**config.mk**
```make
export PLATFORM = asap7
export DESIGN_NAME = seg7_scan_n_flat
export DESIGN_NICKNAME = d
export VERILOG_FILES = /design/src/rtl/seg7_scan_n_if.sv /design/src/rtl/seg7_scan_n.sv /design/src/flat_wrapper.sv
export SDC_FILE = /design/constraint.sdc
export NUM_CORES = 1
export LEC_CHECK = 0
export ABC_AREA = 1
export BUFFER_PORTS_ARGS = -buffer_cell BUFx2_ASAP7_75t_R
export CAP_MARGIN = 25
export CORE_MARGIN = 1.2
export CORE_UTILIZATION = 45
export CORNER = BC
export CTS_BUF_LIST = BUFx4_ASAP7_75t_R
export CTS_CLUSTER_DIAMETER = 40
export CTS_CLUSTER_SIZE = 25
export DETAILED_ROUTE_END_ITERATION = 8
export PLACE_DENSITY = 0.66
export SLEW_MARGIN = 5
export SYNTH_ARGS = -nofsm -noshare
export SYNTH_HDL_FRONTEND = slang
export SYNTH_SLANG_ARGS = --single-unit
```
**constraint.sdc**
```tcl
# times in ps, capacitances in fF
create_clock -name clk -period 575 [get_ports clk]
set_clock_uncertainty 15 [all_clocks]
set_input_delay 57.5 -clock clk [delete_from_list [all_inputs] [get_ports clk]]
set_output_delay 57.5 -clock clk [all_outputs]
set_load 5 [all_outputs]
```
**src/rtl/seg7_scan_n_if.sv**
```systemverilog
// Display-driver bundle: packed hex word, decimal points and brightness in,
// anode/segment pins and frame strobe out.
interface seg7_scan_n_if #(
  parameter int DIGITS = 4
) ();
  logic [4*DIGITS-1:0] num;
  logic [DIGITS-1:0]   dp;
  logic                blank_lz;
  logic [3:0]          bright;
  logic [6:0]          sseg;
  logic                sdp;
  logic [DIGITS-1:0]   an;
  logic                frame;

  modport master (
    output num, dp, blank_lz, bright,
    input  sseg, sdp, an, frame
  );

  modport slave (
    input  num, dp, blank_lz, bright,
    output sseg, sdp, an, frame
  );
endinterface

```
**src/rtl/seg7_scan_n.sv**
```systemverilog
// Multiplexed common-anode seven-segment scanner with frame-synchronous
// shadowing of the digit word, leading-zero blanking and 16-level PWM.
module seg7_scan_n #(
  parameter int DIGITS         = 4,
  parameter int DIV_BITS       = 16,
  parameter bit AN_ACTIVE_LOW  = 1'b1,
  parameter bit SEG_ACTIVE_LOW = 1'b1
) (
  input  logic         clk,
  input  logic         rst,
  seg7_scan_n_if.slave bus
);
  localparam int IDX_W = (DIGITS > 1) ? $clog2(DIGITS) : 1;
  localparam logic [IDX_W-1:0] LAST_IDX = IDX_W'(DIGITS - 1);

  logic [DIV_BITS-1:0] r_cnt;
  logic [IDX_W-1:0]    r_idx;
  logic [4*DIGITS-1:0] r_num_s;
  logic [DIGITS-1:0]   r_dp_s;
  logic [DIGITS-1:0]   r_an;
  logic [6:0]          r_sseg;
  logic                r_sdp;
  logic                r_frame;

  logic                w_tick;
  logic                w_frame_end;
  logic                w_on;
  logic                w_blank;
  logic [3:0]          w_nib;
  logic [6:0]          w_seg_hi;
  logic [DIGITS-1:0]   w_an_hi;
  logic [3:0]          w_nibs [DIGITS];
  logic [DIGITS-1:0]   w_zero_from;

  assign w_tick      = &r_cnt;
  assign w_frame_end = w_tick && (r_idx == LAST_IDX);
  assign w_on        = r_cnt[DIV_BITS-1 -: 4] < bus.bright;

  // w_zero_from[i]: every nibble from i up to the most significant is zero
  generate
    for (genvar gi = 0; gi < DIGITS; gi++) begin : g_dig
      assign w_nibs[gi]      = r_num_s[4*gi +: 4];
      assign w_zero_from[gi] = (r_num_s[4*DIGITS-1 : 4*gi] == '0);
    end
  endgenerate

  assign w_nib   = w_nibs[r_idx];
  assign w_blank = (r_idx != '0) && bus.blank_lz && w_zero_from[r_idx];

  always_comb begin
    w_seg_hi = 7'h00;
    if (!w_blank) begin
      case (w_nib)
        4'h0: w_seg_hi = 7'h3F;
        4'h1: w_seg_hi = 7'h06;
        4'h2: w_seg_hi = 7'h5B;
        4'h3: w_seg_hi = 7'h4F;
        4'h4: w_seg_hi = 7'h66;
        4'h5: w_seg_hi = 7'h6D;
        4'h6: w_seg_hi = 7'h7D;
        4'h7: w_seg_hi = 7'h07;
        4'h8: w_seg_hi = 7'h7F;
        4'h9: w_seg_hi = 7'h6F;
        4'hA: w_seg_hi = 7'h77;
        4'hB: w_seg_hi = 7'h7C;
        4'hC: w_seg_hi = 7'h39;
        4'hD: w_seg_hi = 7'h5E;
        4'hE: w_seg_hi = 7'h79;
        default: w_seg_hi = 7'h71;
      endcase
    end
  end

  always_comb begin
    w_an_hi = '0;
    if (w_on) w_an_hi = DIGITS'(1) << r_idx;
  end

  always_ff @(posedge clk) begin
    if (rst) begin
      r_cnt <= '0;
      r_idx <= '0;
    end else begin
      r_cnt <= r_cnt + 1'b1;
      if (w_tick) r_idx <= (r_idx == LAST_IDX) ? '0 : r_idx + 1'b1;
    end
  end

  // Reset keeps the shadow tracking the inputs so the first frame is valid
  always_ff @(posedge clk) begin
    if (rst || w_frame_end) begin
      r_num_s <= bus.num;
      r_dp_s  <= bus.dp;
    end
  end

  always_ff @(posedge clk) begin
    if (rst) begin
      r_an    <= {DIGITS{AN_ACTIVE_LOW}};
      r_sseg  <= {7{SEG_ACTIVE_LOW}};
      r_sdp   <= SEG_ACTIVE_LOW;
      r_frame <= 1'b0;
    end else begin
      r_an    <= w_an_hi ^ {DIGITS{AN_ACTIVE_LOW}};
      r_sseg  <= w_seg_hi ^ {7{SEG_ACTIVE_LOW}};
      r_sdp   <= r_dp_s[r_idx] ^ SEG_ACTIVE_LOW;
      r_frame <= w_frame_end;
    end
  end

  assign bus.an    = r_an;
  assign bus.sseg  = r_sseg;
  assign bus.sdp   = r_sdp;
  assign bus.frame = r_frame;
endmodule
```
**src/flat_wrapper.sv**
```systemverilog
// flat-port wrapper written by rule: the top's interface ports become plain ports
module seg7_scan_n_flat 
#(
  parameter int DIGITS         = 4,
  parameter int DIV_BITS       = 16,
  parameter bit AN_ACTIVE_LOW  = 1'b1,
  parameter bit SEG_ACTIVE_LOW = 1'b1
)
  (clk, rst, bus_num, bus_dp, bus_blank_lz, bus_bright, bus_sseg, bus_sdp, bus_an, bus_frame);
  seg7_scan_n_if #(.DIGITS(DIGITS)) bus_i ();
  input  logic clk;
  input  logic rst;
  input wire logic [$bits(bus_i.num)-1:0] bus_num;
  input wire logic [$bits(bus_i.dp)-1:0] bus_dp;
  input wire logic [$bits(bus_i.blank_lz)-1:0] bus_blank_lz;
  input wire logic [$bits(bus_i.bright)-1:0] bus_bright;
  output wire logic [$bits(bus_i.sseg)-1:0] bus_sseg;
  output wire logic [$bits(bus_i.sdp)-1:0] bus_sdp;
  output wire logic [$bits(bus_i.an)-1:0] bus_an;
  output wire logic [$bits(bus_i.frame)-1:0] bus_frame;
  assign bus_i.num = bus_num;
  assign bus_i.dp = bus_dp;
  assign bus_i.blank_lz = bus_blank_lz;
  assign bus_i.bright = bus_bright;
  assign bus_sseg = bus_i.sseg;
  assign bus_sdp = bus_i.sdp;
  assign bus_an = bus_i.an;
  assign bus_frame = bus_i.frame;
  seg7_scan_n #(.DIGITS(DIGITS), .DIV_BITS(DIV_BITS), .AN_ACTIVE_LOW(AN_ACTIVE_LOW), .SEG_ACTIVE_LOW(SEG_ACTIVE_LOW)) u_core (.clk(clk), .rst(rst), .bus(bus_i));
endmodule
```
Word level (Yosys, flattened, before mapping)
Memory sizes are Yosys's and may differ from the RTL's.
Index checks and enable logic that the tools add are counted.
{ "totals": {"ff_bits": 51, "latch_bits": 0, "ramBits": 0, "romBits": 112, "out_inout_bits": 13, "word_cells": 40, "mem_count": 1} }
{ "op_classes": {"n_addsub": 2, "multipliers": 0, "div": 0, "n_lt_le_gt_ge": 3, "n_eq_ne": 1, "shift": 1, "muxes": 10, "n_bitwise": 4, "n_reduce_logical": 10} }
{ "memory_table": {"columns": ["name", "depth", "width", "rd", "rd_ports_with_merged_regs", "wr", "line", "source"], "rows": [
  ["(no name shown)", 16, 7, 1, 0, 0, "seg7_scan_n.sv:53", "case (w_nib)"]
]} }
{ "ops": {"columns": ["operator", "n"], "rows": [
  ["16-bit by 1-bit adder with 16-bit output, second input constant", 1],
  ["16-bit zero test", 1],
  ["16-bit AND reduction", 1],
  ["12-bit zero test", 1],
  ["4-bit two-way mux", 3],
  ["4-bit binary-select mux with 2-bit select", 1],
  ["8-bit zero test", 1],
  ["7-bit two-way mux", 1],
  ["7-bit NOT", 1],
  ["1-bit binary-select mux with 2-bit select", 2],
  ["4-bit zero test", 1],
  ["4-bit less-than comparator", 1],
  ["4-bit NOT", 1],
  ["1-bit by 2-bit << shifter with 4-bit output, first input constant", 1],
  ["3-bit >= comparator, second input constant", 1],
  ["1-bit logical AND", 3],
  ["2-bit by 3-bit less-than comparator with 1-bit output, second input constant", 1],
  ["2-bit NOT with 3-bit output", 1],
  ["2-bit by 1-bit adder with 2-bit output, second input constant", 1],
  ["2-bit equality test, second input constant", 1],
  ["1-bit two-way mux", 2],
  ["2-bit two-way mux", 1],
  ["2-bit nonzero test", 1],
  ["1-bit logical OR", 1],
  ["1-bit NOT", 1]
]} }

Longest topological paths before layout
Gate-level depths: netlist of run 1.
An unclocked memory read counts as a cell.
{ "depth": {"word_depth": 7, "ltp_mapped": 10} }

Worst setup path before layout of run 1
OpenSTA, ideal clock, no wires.
{ "synth_path": {"path_type": "register to register", "start": "reg u_core.r_cnt[0]", "end": "reg u_core.r_num_s[7]", "setup_ps": 15.4, "arrival_ps": 167.8, "required_ps": 544.6, "path_slack_ps": 376.8, "stages_incl_launch_ff": 9, "synth_period_minus_slack_ps": 198.2, "cell_sequence": "DFFHQNx1 NOR2x2 AND2x4 INVx3 NOR2x2 NAND3x1 BUFx2 AOI21x1 NOR2x1"} }
{ "synth_via": {"elab_chain_cells": 3} }
{ "synth_lines": {"columns": ["item", "line", "source"], "rows": [
  ["start, declared", "seg7_scan_n.sv:16", "logic [DIV_BITS-1:0] r_cnt;"],
  ["start signal, assigned", "seg7_scan_n.sv:84", "r_cnt <= r_cnt + 1'b1;"],
  ["16-bit AND reduction", "seg7_scan_n.sv:35", "assign w_tick = &r_cnt;"],
  ["1-bit logical AND", "seg7_scan_n.sv:36", "assign w_frame_end = w_tick && (r_idx == LAST_IDX);"],
  ["1-bit logical OR", "seg7_scan_n.sv:91", "if (rst || w_frame_end) begin"],
  ["end signal, assigned", "seg7_scan_n.sv:92", "r_num_s <= bus.num;"],
  ["end, declared", "seg7_scan_n.sv:18", "logic [4*DIGITS-1:0] r_num_s;"]
]} }
No other way between the ends.
A chain may end at the register's enable or synchronous reset.

Worst setup path in the final report of run 1
{ "layout_path": {"start": "reg u_core.r_idx[0]", "end": "reg u_core.r_dp_s[0]"} }
{ "layout_via": {"elab_chain_cells": 3} }
{ "layout_lines": {"columns": ["item", "line", "source"], "rows": [
  ["start, declared", "seg7_scan_n.sv:17", "logic [IDX_W-1:0] r_idx;"],
  ["start signal, assigned", "seg7_scan_n.sv:85", "if (w_tick) r_idx <= (r_idx == LAST_IDX) ? '0 : r_idx + 1'b1;"],
  ["2-bit equality test", "seg7_scan_n.sv:36", null],
  ["1-bit logical AND", "seg7_scan_n.sv:36", null],
  ["1-bit logical OR", "seg7_scan_n.sv:91", null],
  ["end signal, assigned", "seg7_scan_n.sv:93", "r_dp_s <= bus.dp;"],
  ["end, declared", "seg7_scan_n.sv:19", "logic [DIGITS-1:0] r_dp_s;"]
]} }
No other way between the ends.

==> metrics.md, run 1 <==
| Metric | Value |
|---|---|
| Synth warn | `1` |
| Clock power frac | `about a quarter` |
| Final TNS setup | `0 ps` |
| Final slew viol count | `0` |
| Gpl congestion | `0.524` |
| Placed Cells | `roughly 440` |
| Layout net count | `just over 400` |
| Sequential fraction of the synthesis area | `between 30% and 40%` |
| Largest net degree at the start of global routing | `36` |
| GRT overflow | `0` |
| Hpwl dp | `just under 500 um` |
| Tot Pwr | `between 0.2 and 0.3 mW` |
| Die width | `roughly 12 um` |
| Max frequency | `between 3000 and 4000 MHz` |
| Clk buf depth | `2` |
| HP Class | `input pin to register` |
| Die Area | `between 100 and 150 um^2` |
| # hold bufs at CTS | `0` |
| Sink Count | `51` |
| Maximum vdd drop | `~1.7 mV` |
| Sw Ratio | `31.1%` |
| WS Path Type | `register to register` |
| Vias per Instance | `5.66` |
| CTS clk-pin slew, worst paths | `roughly 22 ps` |
| Gate Count Post-Synth | `~340` |
| Pre-antenna DRT Iters | `4` |
| Post-route minimum period | `307 ps` |
| Fraction of layout instances using a drive strength above 1 | `a little over a fifth` |
| Main area contributors after synthesis | `DFFHQNx1 36%, NOR2x1 15%, AOI21x1 10%` |
| Data required, critical path | `around 600 ps` |
| Crit. End Element | `register` |
| Layout Cells excl Fill | `around 450` |
| Final wirelength | `622 um` |
| Maxcap violations | `0` |
| Total CTS buffers | `5` |
| Top_reg_cell synth | `DFFHQNx1` |
| Avg Cell Area, Syn | `roughly 0.12 um^2` |
| CTS root buf | `BUFx4` |
| Count leader, synth | `NOR2x1` |
| Starting Density | `a little under half` |
| Worst-Margin Slew | `186 ps` |
| Startpoint class of the critical path | `register` |
| CP Max Fanout | `21` |
| DIE HEIGHT | `about 12 um` |
| Ports | `40` |
| RSZ-0062 raised after global routing | `false` |
| Drc violations | `0` |
| Syn nets | `approximately 370` |
| Status | `completed` |
| Top cell type's share of synthesized area | `between 30% and 40%` |
| Share of synthesized registers carrying an async set or reset | `0%` |
| Antenna diode count | `0` |
| Leakage power | `~25 nW` |
| Logic pwr share | `between 20% and 30%` |
| Power per cell area | `between 5000 and 6000 nW/um^2` |
| Post-synth top cells | `73 x NOR2x1, 53 x INVx1, 51 x DFFHQNx1, 37 x AOI21x1, 37 x NAND2x1` |
| Final hold violation count | `0` |
| Yosys cell types | `27` |
| Avg WL per Cell | `between 1 and 1.5 um` |
| Slew headroom | `between 40% and 50%` |
| Site Rows | `34` |
| CTS tree | `done` |
| Global-route wire length before repair | `~1100 um` |
| GRT Resource Usage Total | `approximately 5.5%` |
| Synthesized cell area | `41.3 um^2` |
| CTS HTree Levels | `2` |
| Postcts setup bufs | `0` |
| Core area | `slightly below 90 um^2` |
| Vias | `between 2000 and 3000` |
| Yosys reg bits | `51` |
| Vias in the first global route | `2451` |
| Post-synth top area cell | `DFFHQNx1` |
| Post-CTS resize count | `0` |
| Period Utilization, post-route | `between 50% and 60%` |
| Final ANT Viol Nets | `0` |
| Area Growth Syn to Fin | `10.1%` |
| Internal | `about 0.19 mW` |
| Sequential Power Share | `54.2%` |
| WP data arrival | `around 330 ps` |
| Final setup vio count | `0` |
| Initial drt markers | `31` |
| Switching power | `approximately 0.084 mW` |
| Port Buffers | `39` |
| Worst-Skew Late Latency | `~44 ps` |
final cells by class:
class                   instances  area, um^2
clock inverters                 3       0.204
inverters                      57        2.58
fillers                       503        41.8
well taps                      68        1.98
clock buffers                   5       0.510
repair buffers                 39        2.84
flip-flops and latches         51        14.9
multi-input cells             222        22.5
layer usage:
layer	part of all wire, %	vias up	global-route usage (%)	wire, um
M1	-	1123	-	-
M4	5.8	22	1.97	36
M5	3.7	2	1.64	23
M3	44	87	9.90	273
M7	0	-	0	0
M6	0	0	0	0
M2	46	1285	13.3	288
worst paths after layout:
kind,start,to,slack (ps),depth (start not counted)
hold / removal,bus_num[12],u_core.r_num_s[12]$_DFFE_PP_,8,3
setup / recovery,u_core.r_idx[0]$_SDFFE_PP0P_,u_core.r_dp_s[0]$_DFFE_PP_,268,4
setup reg to reg,u_core.r_idx[0]$_SDFFE_PP0P_,u_core.r_dp_s[0]$_DFFE_PP_,268,4
hold reg to reg,u_core.r_cnt[15]$_SDFF_PP0_,u_core.r_cnt[15]$_SDFF_PP0_,26,1
logic make-up (layout without fill, tap and decap cells):
logic type	after synthesis	in the layout	synth area share (%)
buffers and inverters	69	104	9.57
flip-flops	51	51	36.0
XOR/XNOR	1	1	0.388
AO/OA/AOI/OAI	73	73	20.1
adder cells (fa/ha/maj)	1	1	0.318
AND/OR/NAND/NOR	147	147	33.6
power by group through the flow:
stage | registers [mW] | clock network, mW | logic [mW]
after detailed placement | 0.151 | 0 | 0.0555
final | 0.146 | 0.0680 | 0.0551
after CTS | 0.146 | 0.0689 | 0.0556
after global routing | 0.146 | 0.0724 | 0.0581
after floorplan | 0.151 | 0 | 0.0459
after global placement | 0.151 | 0 | 0.0551
critical path, stage by stage, from the launching register on:
cell and delay (ps):
DFFHQNx1 98, NOR2x1 48, NAND3x1 92, AOI21x1 18
NOR2x1 11
metrics by stage:
step | area (um^2) | utilization, % | setup slack (ps) | hold WS [ps]
after floorplan | 41.3 | - | 377 | 24.4
after CTS | 45.5 | 52.1 | 267 | 8.42
after global placement | 44.8 | 51.3 | 265 | 26.2
after global routing | 45.5 | 52.1 | 253 | 7.73
final | 45.5 | 52.1 | 268 | 8.25
after detailed placement | 44.8 | 51.3 | 260 | 26.1
cells in the final DEF, fill, tap and decap left out, types with 2 or more instances in the layout:
cell type / instances
NAND2x1: 37
NAND3x1: 2
INVx2: 4
OA21x2: 7
AO21x1: 7
NOR2x2: 7
DFFHQNx1: 51
AOI22x1: 2
INVx3: 2
NAND2x2: 5
OAI21x1: 17
AO22x1: 3
BUFx2: 39
INVx1: 53
AND2x2: 7
NOR2x1: 73
BUFx4: 5
OR4x1: 2
AND3x1: 11
AOI21x1: 37
flip-flops by register name (all words and copies together) (netlist names):
name / cells
u_core.bus.sseg: 7
u_core.bus.frame: 1
u_core.r_cnt: 16
u_core.r_dp_s: 4
u_core.r_num_s: 16
u_core.bus.an: 4
u_core.bus.sdp: 1
u_core.r_idx: 2
No activity file was read; power rests on OpenSTA's default activity.
==> inputs of run 2 (changes only) <==
- ABC_AREA: 1 -> 0
- PLACE_DENSITY: 0.66 -> 0.69
- clock period: 575 -> 280 ps (I/O delays scaled with it)
==> run 2 against run 1 <==
Compared with the run above: routed wire length shrank 11%; critical path type unchanged; sequential cell count is the same; worst setup slack lost 220 ps; maximum frequency grew 34%; critical path depth grew 2; final cell count shrank 11%; first-iteration DRC count shrank 13%; combinational power grew 87%; register-to-register slack lost 220 ps; total power grew 100%; die area shrank 12%.
==> metrics.md, run 2 <==
| Metric | Value |
|---|---|
| Sequential Power Share | `between 50% and 60%` |
| CTS tree | `done` |
| M3 wire length | `between 200 and 250 um` |
| Compound-Gate Fraction of Synth Area | `23.8%` |
| Port Buffers | `39` |
| Initial drt markers | `27` |
| Total CTS buffers | `5` |
| Postcts setup bufs | `0` |
| Gpl congestion | `~0.58` |
| M2 Wirelength | `253 um` |
| Drc violations | `0` |
| Final hold violation count | `0` |
| Worst-Margin Slew | `between 100 and 150 ps` |
| Final TNS setup | `0 ps` |
| WP buf/inv | `1` |
| Final setup vio count | `0` |
| Slowest stage cell, crit path | `OR5x1` |
| DIE HEIGHT | `roughly 11 um` |
| Top_reg_cell synth | `DFFHQNx1` |
| Top cell type's share of synthesized area | `between 40% and 50%` |
| Post-route minimum period | `approximately 230 ps` |
| Avg Cell Area, Syn | `between 0.1 and 0.15 um^2` |
| Sequential fraction of the synthesis area | `approximately 42%` |
| Synthesized cell area | `roughly 35 um^2` |
| Adder-cell share of the synthesized area | `less than 1%` |
| Max incr delay on CP | `52 ps` |
| Switching power | `between 0.1 and 0.15 mW` |
| Clk buf depth | `2` |
| Largest family of logic cells by synthesized area | `simple AND/OR/NAND/NOR gates` |
| Highest-count cells in the layout ignoring fill and taps | `81 x BUFx2, 51 x DFFHQNx1, 25 x NOR2x1` |
| Power per cell area | `between 10000 and 15000 nW/um^2` |
| Site Rows | `32` |
| Cell Chain, Critical Path | `OR5x1 > NOR2x1 > AO31x2 > BUFx3 > NOR2x1 > AO21x1` |
| GRT overflow | `0` |
| Vias | `~2400` |
| Critical path's top delay family | `simple AND/OR/NAND/NOR gates` |
| Starting Density | `46.4%` |
| Gate Count Post-Synth | `252` |
| Sink Count | `between 50 and 60` |
| Main area contributors after synthesis | `DFFHQNx1 42%, NOR2x1 6.2%, AO211x2 6.0%` |
| Tot Pwr | `0.550 mW` |
| Clock power frac | `between 20% and 30%` |
| GRT Resource Usage Total | `5.42%` |
| CTS HTree Levels | `2` |
| Commonest non-fill, non-tap cell in the layout | `BUFx2` |
| CP Max Fanout | `17` |
| Ports | `40` |
| Syn nets | `about 280` |
| Hpwl dp | `between 400 and 500 um` |
| WP data arrival | `~260 ps` |
| Core area | `about 76 um^2` |
| Internal | `~0.4 mW` |
| # hold bufs at CTS | `42` |
| Maximum vdd drop | `3.30 mV` |
| Final ANT Viol Nets | `0` |
| Max frequency | `4360 MHz` |
| Count leader, synth | `DFFHQNx1` |
| FF-to-FF setup slack | `51 ps` |
| Synth warn | `1` |
| Post-synth top area cell | `DFFHQNx1` |
| Maxcap violations | `0` |
| Share of synthesized registers carrying an async set or reset | `0%` |
| Die width | `11.3 um` |
| Fraction of layout instances using a drive strength above 1 | `around 44%` |
| Layout net count | `between 300 and 400` |
| Leakage power | `between 20 and 25 nW` |
| Post-synth top cells | `51 x DFFHQNx1, 25 x NOR2x1, 24 x AO21x1, 18 x INVx1, 17 x AND2x2` |
| Startpoint class of the critical path | `register` |
| Area Growth Syn to Fin | `21.9%` |
| Vias per Instance | `about 6.0` |
| Data required, critical path | `309 ps` |
| Simple-Gate Fraction of Synth Area | `25.4%` |
| Logic pwr share | `a little under a fifth` |
| Slew headroom | `between 60% and 70%` |
| Vias in the first global route | `between 2000 and 2500` |
| Yosys reg bits | `roughly 50` |
| Final hold slack | `3.44 ps` |
| Crit. End Element | `register` |
| Period Utilization, post-route | `~82%` |
| Die Area | `roughly 130 um^2` |
| Sw Ratio | `a little over a quarter` |
| Antenna diode count | `0` |
| Xor/xnor share of the synthesized area | `2.27%` |
| HP Class | `input pin to register` |
| Largest net degree at the start of global routing | `20` |
| M4 WL | `around 38 um` |
| Final slew viol count | `0` |
| WS Path Type | `register to register` |
| Pre-antenna DRT Iters | `2` |
| Yosys cell types | `33` |
| CTS clk-pin slew, worst paths | `22 ps` |
| Avg WL per Cell | `between 1 and 1.5 um` |
| Post-CTS resize count | `0` |
| Most Frequent Cell on Critical Path | `NOR2x1` |
| Status | `completed` |
| Final wirelength | `between 500 and 600 um` |
| RSZ-0062 raised after global routing | `false` |
| Layout fillers | `approximately 400` |
| CTS root buf | `BUFx4` |
| Worst-Skew Late Latency | `43 ps` |
| Global-route wire length before repair | `917 um` |
-- run 2: changes by cell type in the layout (fill, tap and decap cells not counted), moves of 7 or more --
cell / change
NOR2x1: -48
BUFx2: +42
AOI21x1: -37
INVx1: -35
NAND2x1: -21
AO21x1: +17
OR3x1: +11
AND2x2: +10
OAI21x1: -10
AO211x2: +9
NOR2x2: -7
OA211x2: +7
OR2x2: +7
-- run 2: kinds of logic (layout without fill, tap and decap cells) --
group                      after synthesis  in the layout
AOI/OAI and AO/OA                       63             63
xor gates and xnor gates                 5              5
adders and majority gates                1              1
buffers and inverters                   32            113
DFF                                     51             51
and+or+nand+nor                        100            100
-- run 2: path summary, 6_finish.rpt --
check | start | cells after the start | end
max reg2reg | u_core.r_cnt[0]$_SDFF_PP0_ | 6 | u_core.r_num_s[4]$_DFFE_PP_
min reg2reg | u_core.r_cnt[11]$_SDFF_PP0_ | 2 | u_core.r_cnt[11]$_SDFF_PP0_
max | u_core.r_cnt[0]$_SDFF_PP0_ | 6 | u_core.r_num_s[4]$_DFFE_PP_
min | bus_num[2] | 4 | u_core.r_num_s[2]$_DFFE_PP_
-- run 2: layer usage --
metal	track usage [%]	part of all wire, %	vias up
M7	0	0	-
M6	0	0	0
M5	1.66	2.5	0
M4	1.99	6.9	16
M3	10.1	44	77
M2	12.7	46	1265
M1	-	-	1029
-- run 2: worst min-delay path, cell delays in order --
cell and delay [ps]:
BUFx2 10, BUFx2 12, BUFx2 12, AO21x1 14
-- run 2: final cells by class --
| class | instances | area [um^2] | share of cell area [%] |
|---|---|---|---|
| multi-input cells | 169 | 18.3 | 42.5 |
| clock inverters | 2 | 0.146 | 0.339 |
| repair buffers | 85 | 6.31 | 14.7 |
| inverters | 20 | 0.933 | 2.17 |
| clock buffers | 6 | 0.612 | 1.42 |
| well taps | 64 | 1.87 | 4.34 |
| flip-flops and latches | 51 | 14.9 | 34.6 |
-- run 2: power groups by stage --
stage	Combinational (mW)	Clock [mW]	Sequential, mW
after global routing	0.109	0.153	0.305
after detailed placement	0.0909	0	0.314
after global placement	0.0904	0	0.314
after floorplan	0.0738	0	0.312
final	0.103	0.143	0.304
after CTS	0.104	0.146	0.304
-- run 2: through the flow --
step                setup WS (ps)  util, %  area [um^2]  std cells
global route                 41.9     56.6         43.0        397
floorplan                    65.4        -         35.3        252
CTS                          51.1     56.6         43.0        397
global placement             49.9     51.6         39.2        347
detailed placement           46.7     51.6         39.2        347
finish                       50.9     56.6         43.0        397
==> inputs of run 3 (changes only) <==
- PLACE_DENSITY: 0.69 -> 0.67
- clock period: 280 -> 230 ps (I/O delays scaled with it)
==> run 3 against run 2 <==
Compared with the run above: critical path depth grew 1; clock-buffer cell count is 1 higher; sequential cell count unchanged; register-to-register slack lost 43 ps; maximum frequency is 3.1% higher; non-clock buffer count increased by 25; final cell count is 6.3% higher; first-iteration DRC count increased by 3.7%; total power grew 25%; die area stayed put; hold slack got worse by 2.4 ps; cell area increased by 4.7%; critical path type unchanged; highest routed layer unchanged.
==> metrics.md, run 3 (synthesis results as in run 2) <==
| Metric | Value |
|---|---|
| Vias | `roughly 2400` |
| Layout net count | `384` |
| Crit. End Element | `register` |
| Avg WL per Cell | `around 1.4 um` |
| Vias in the first global route | `around 2400` |
| Largest net degree at the start of global routing | `20` |
| Final hold slack | `approximately 1.0 ps` |
| Critical R2R Capture | `u_core.r_num_s[13]$_DFFE_PP_` |
| Post-route minimum period | `222 ps` |
| Hold endpoint | `u_core.r_num_s[12]$_DFFE_PP_` |
| Critical path's top delay family | `simple AND/OR/NAND/NOR gates` |
| Worst-Margin Slew | `around 100 ps` |
| Final TNS setup | `0 ps` |
| GRT Resource Usage Total | `just under 6%` |
| CTS clk-pin slew, worst paths | `around 19 ps` |
| Power per cell area | `around 15000 nW/um^2` |
| CTS tree | `done` |
| Status | `completed` |
| Final slew viol count | `0` |
| DIE HEIGHT | `11.3 um` |
| Cell Chain, Critical Path | `OR5x1 > NOR2x1 > AO31x2 > BUFx6f > NOR2x1 > AO21x1 > BUFx2` |
| FF-to-FF setup slack | `a little under 8 ps` |
| Ports | `40` |
| Maximum vdd drop | `3.67 mV` |
| Highest-count cells in the layout ignoring fill and taps | `100 x BUFx2, 51 x DFFHQNx1, 25 x NOR2x1` |
| Die Area | `about 130 um^2` |
| CTS HTree Levels | `2` |
| Postcts setup bufs | `0` |
| Leakage power | `26.3 nW` |
| Fraction of layout instances using a drive strength above 1 | `approximately half` |
| Worst-case reg-to-reg path depth | `7` |
| Final setup vio count | `0` |
| Sink Count | `51` |
| Final wirelength | `approximately 590 um` |
| CP Max Fanout | `19` |
| Most Frequent Cell on Critical Path | `NOR2x1` |
| Drc violations | `0` |
| Period Utilization, post-route | `96.6%` |
| Final ANT Viol Nets | `0` |
| Maxcap violations | `0` |
| Site Rows | `32` |
| Clk buf depth | `2` |
| GRT overflow | `0` |
| Slew headroom | `between 60% and 70%` |
| Global-route wire length before repair | `~980 um` |
| Hold Crit Start | `bus_num[12]` |
| Initial drt markers | `28` |
| HP Class | `input pin to register` |
| Core area | `about 76 um^2` |
| Post-CTS resize count | `0` |
| Antenna diode count | `0` |
| Port Buffers | `39` |
| Pre-antenna DRT Iters | `3` |
| Worst-Skew Late Latency | `44 ps` |
| Layout fillers | `about 400` |
| RSZ-0062 raised after global routing | `false` |
| Die width | `approximately 11 um` |
| Slowest stage cell, crit path | `OR5x1` |
| Commonest non-fill, non-tap cell in the layout | `BUFx2` |
| Max frequency | `4500 MHz` |
| Final hold violation count | `0` |
| Hold path cells | `4` |
| Hpwl dp | `around 400 um` |
| Startpoint class of the critical path | `register` |
| Max incr delay on CP | `roughly 55 ps` |
| Starting Density | `a little under half` |
| FF-to-FF Start | `u_core.r_cnt[4]$_SDFF_PP0_` |
| Total CTS buffers | `5` |
| Area Growth Syn to Fin | `27.7%` |
| WS Path Type | `register to register` |
| Vias per Instance | `roughly 5.7` |
| WP data arrival | `250 ps` |
| Gpl congestion | `0.596` |
| CTS root buf | `BUFx4` |
| Data required, critical path | `258 ps` |
| WP buf/inv | `2` |
[run 3: cell count changes in the layout (fill, tap and decap cells not counted), sizes merged]
| cell | previous run | this run |
|---|---|---|
| BUF | 91 | 117 |
| INV | 22 | 21 |
[run 3: how the worst max path moves through the flow]
stage / from / end / slack [ps] / cells past startpoint
2_1_floorplan: u_core.r_cnt[0]$_SDFF_PP0_ / u_core.r_cnt[14]$_SDFF_PP0_ / 15 / 6
3_3_place_gp: u_core.r_cnt[4]$_SDFF_PP0_ / u_core.r_cnt[14]$_SDFF_PP0_ / 10 / 5
3_5_place_dp: u_core.r_cnt[4]$_SDFF_PP0_ / u_core.r_cnt[14]$_SDFF_PP0_ / 6 / 5
4_1_cts: u_core.r_cnt[4]$_SDFF_PP0_ / u_core.r_num_s[8]$_DFFE_PP_ / 9 / 7
5_1_grt: u_core.r_cnt[4]$_SDFF_PP0_ / u_core.r_num_s[13]$_DFFE_PP_ / 0.8 / 7
6_report: u_core.r_cnt[4]$_SDFF_PP0_ / u_core.r_num_s[13]$_DFFE_PP_ / 8 / 7
[run 3: what timing repair did]
item / in CTS / in global routing
setup endpoints to repair: 0 / 0
hold buffers: 61 / 0
endpoints found under the hold margin: 22 / 0
[run 3: final cells by class]
cell class,instances,area (um^2),share of cell area [%]
repair buffers,110,8.34,18.5
flip-flops and latches,51,14.9,33.0
well taps,64,1.87,4.14
clock buffers,7,0.714,1.59
inverters,20,0.933,2.07
multi-input cells,169,18.3,40.6
clock inverters,1,0.0583,0.129
[run 3: metrics by stage]
| stage | setup slack, ps | total power [mW] | utilization (%) | area [um^2] | cells |
|---|---|---|---|---|---|
| after CTS | 9.06 | 0.691 | 59.3 | 45.1 | 422 |
| after global placement | 9.72 | 0.495 | 52.4 | 39.8 | 353 |
| after detailed placement | 6.11 | 0.496 | 52.4 | 39.8 | 353 |
| final | 7.74 | 0.688 | 59.3 | 45.1 | 422 |
| after global routing | 0.815 | 0.706 | 59.3 | 45.1 | 422 |
| after floorplan | 15.4 | 0.470 | - | 35.3 | 252 |
[run 3: worst reg2reg max path: cells and delay by family, from the launching register on]
family / cells / stage delay [ps]
compound gates: 2 / 43
simple gates: 3 / 85
flops: 1 / 43
buf+inv: 2 / 37
[run 3: power by group]
group	leakage (nW)	total, mW	internal, mW	switching [mW]
registers	7.88	0.368	0.353	0.0147
logic	17.8	0.143	0.0797	0.0631
clock network	0.565	0.177	0.0744	0.102
total	26.3	0.688	0.508	0.180
[run 3: layer usage]
metal	vias up	wire length [um]	GRT usage (%)
M4	18	36	1.80
M6	0	0	0
M7	-	0	0
M2	1228	251	12.6
M5	0	16	1.86
M1	1079	-	-
M3	81	282	12.2
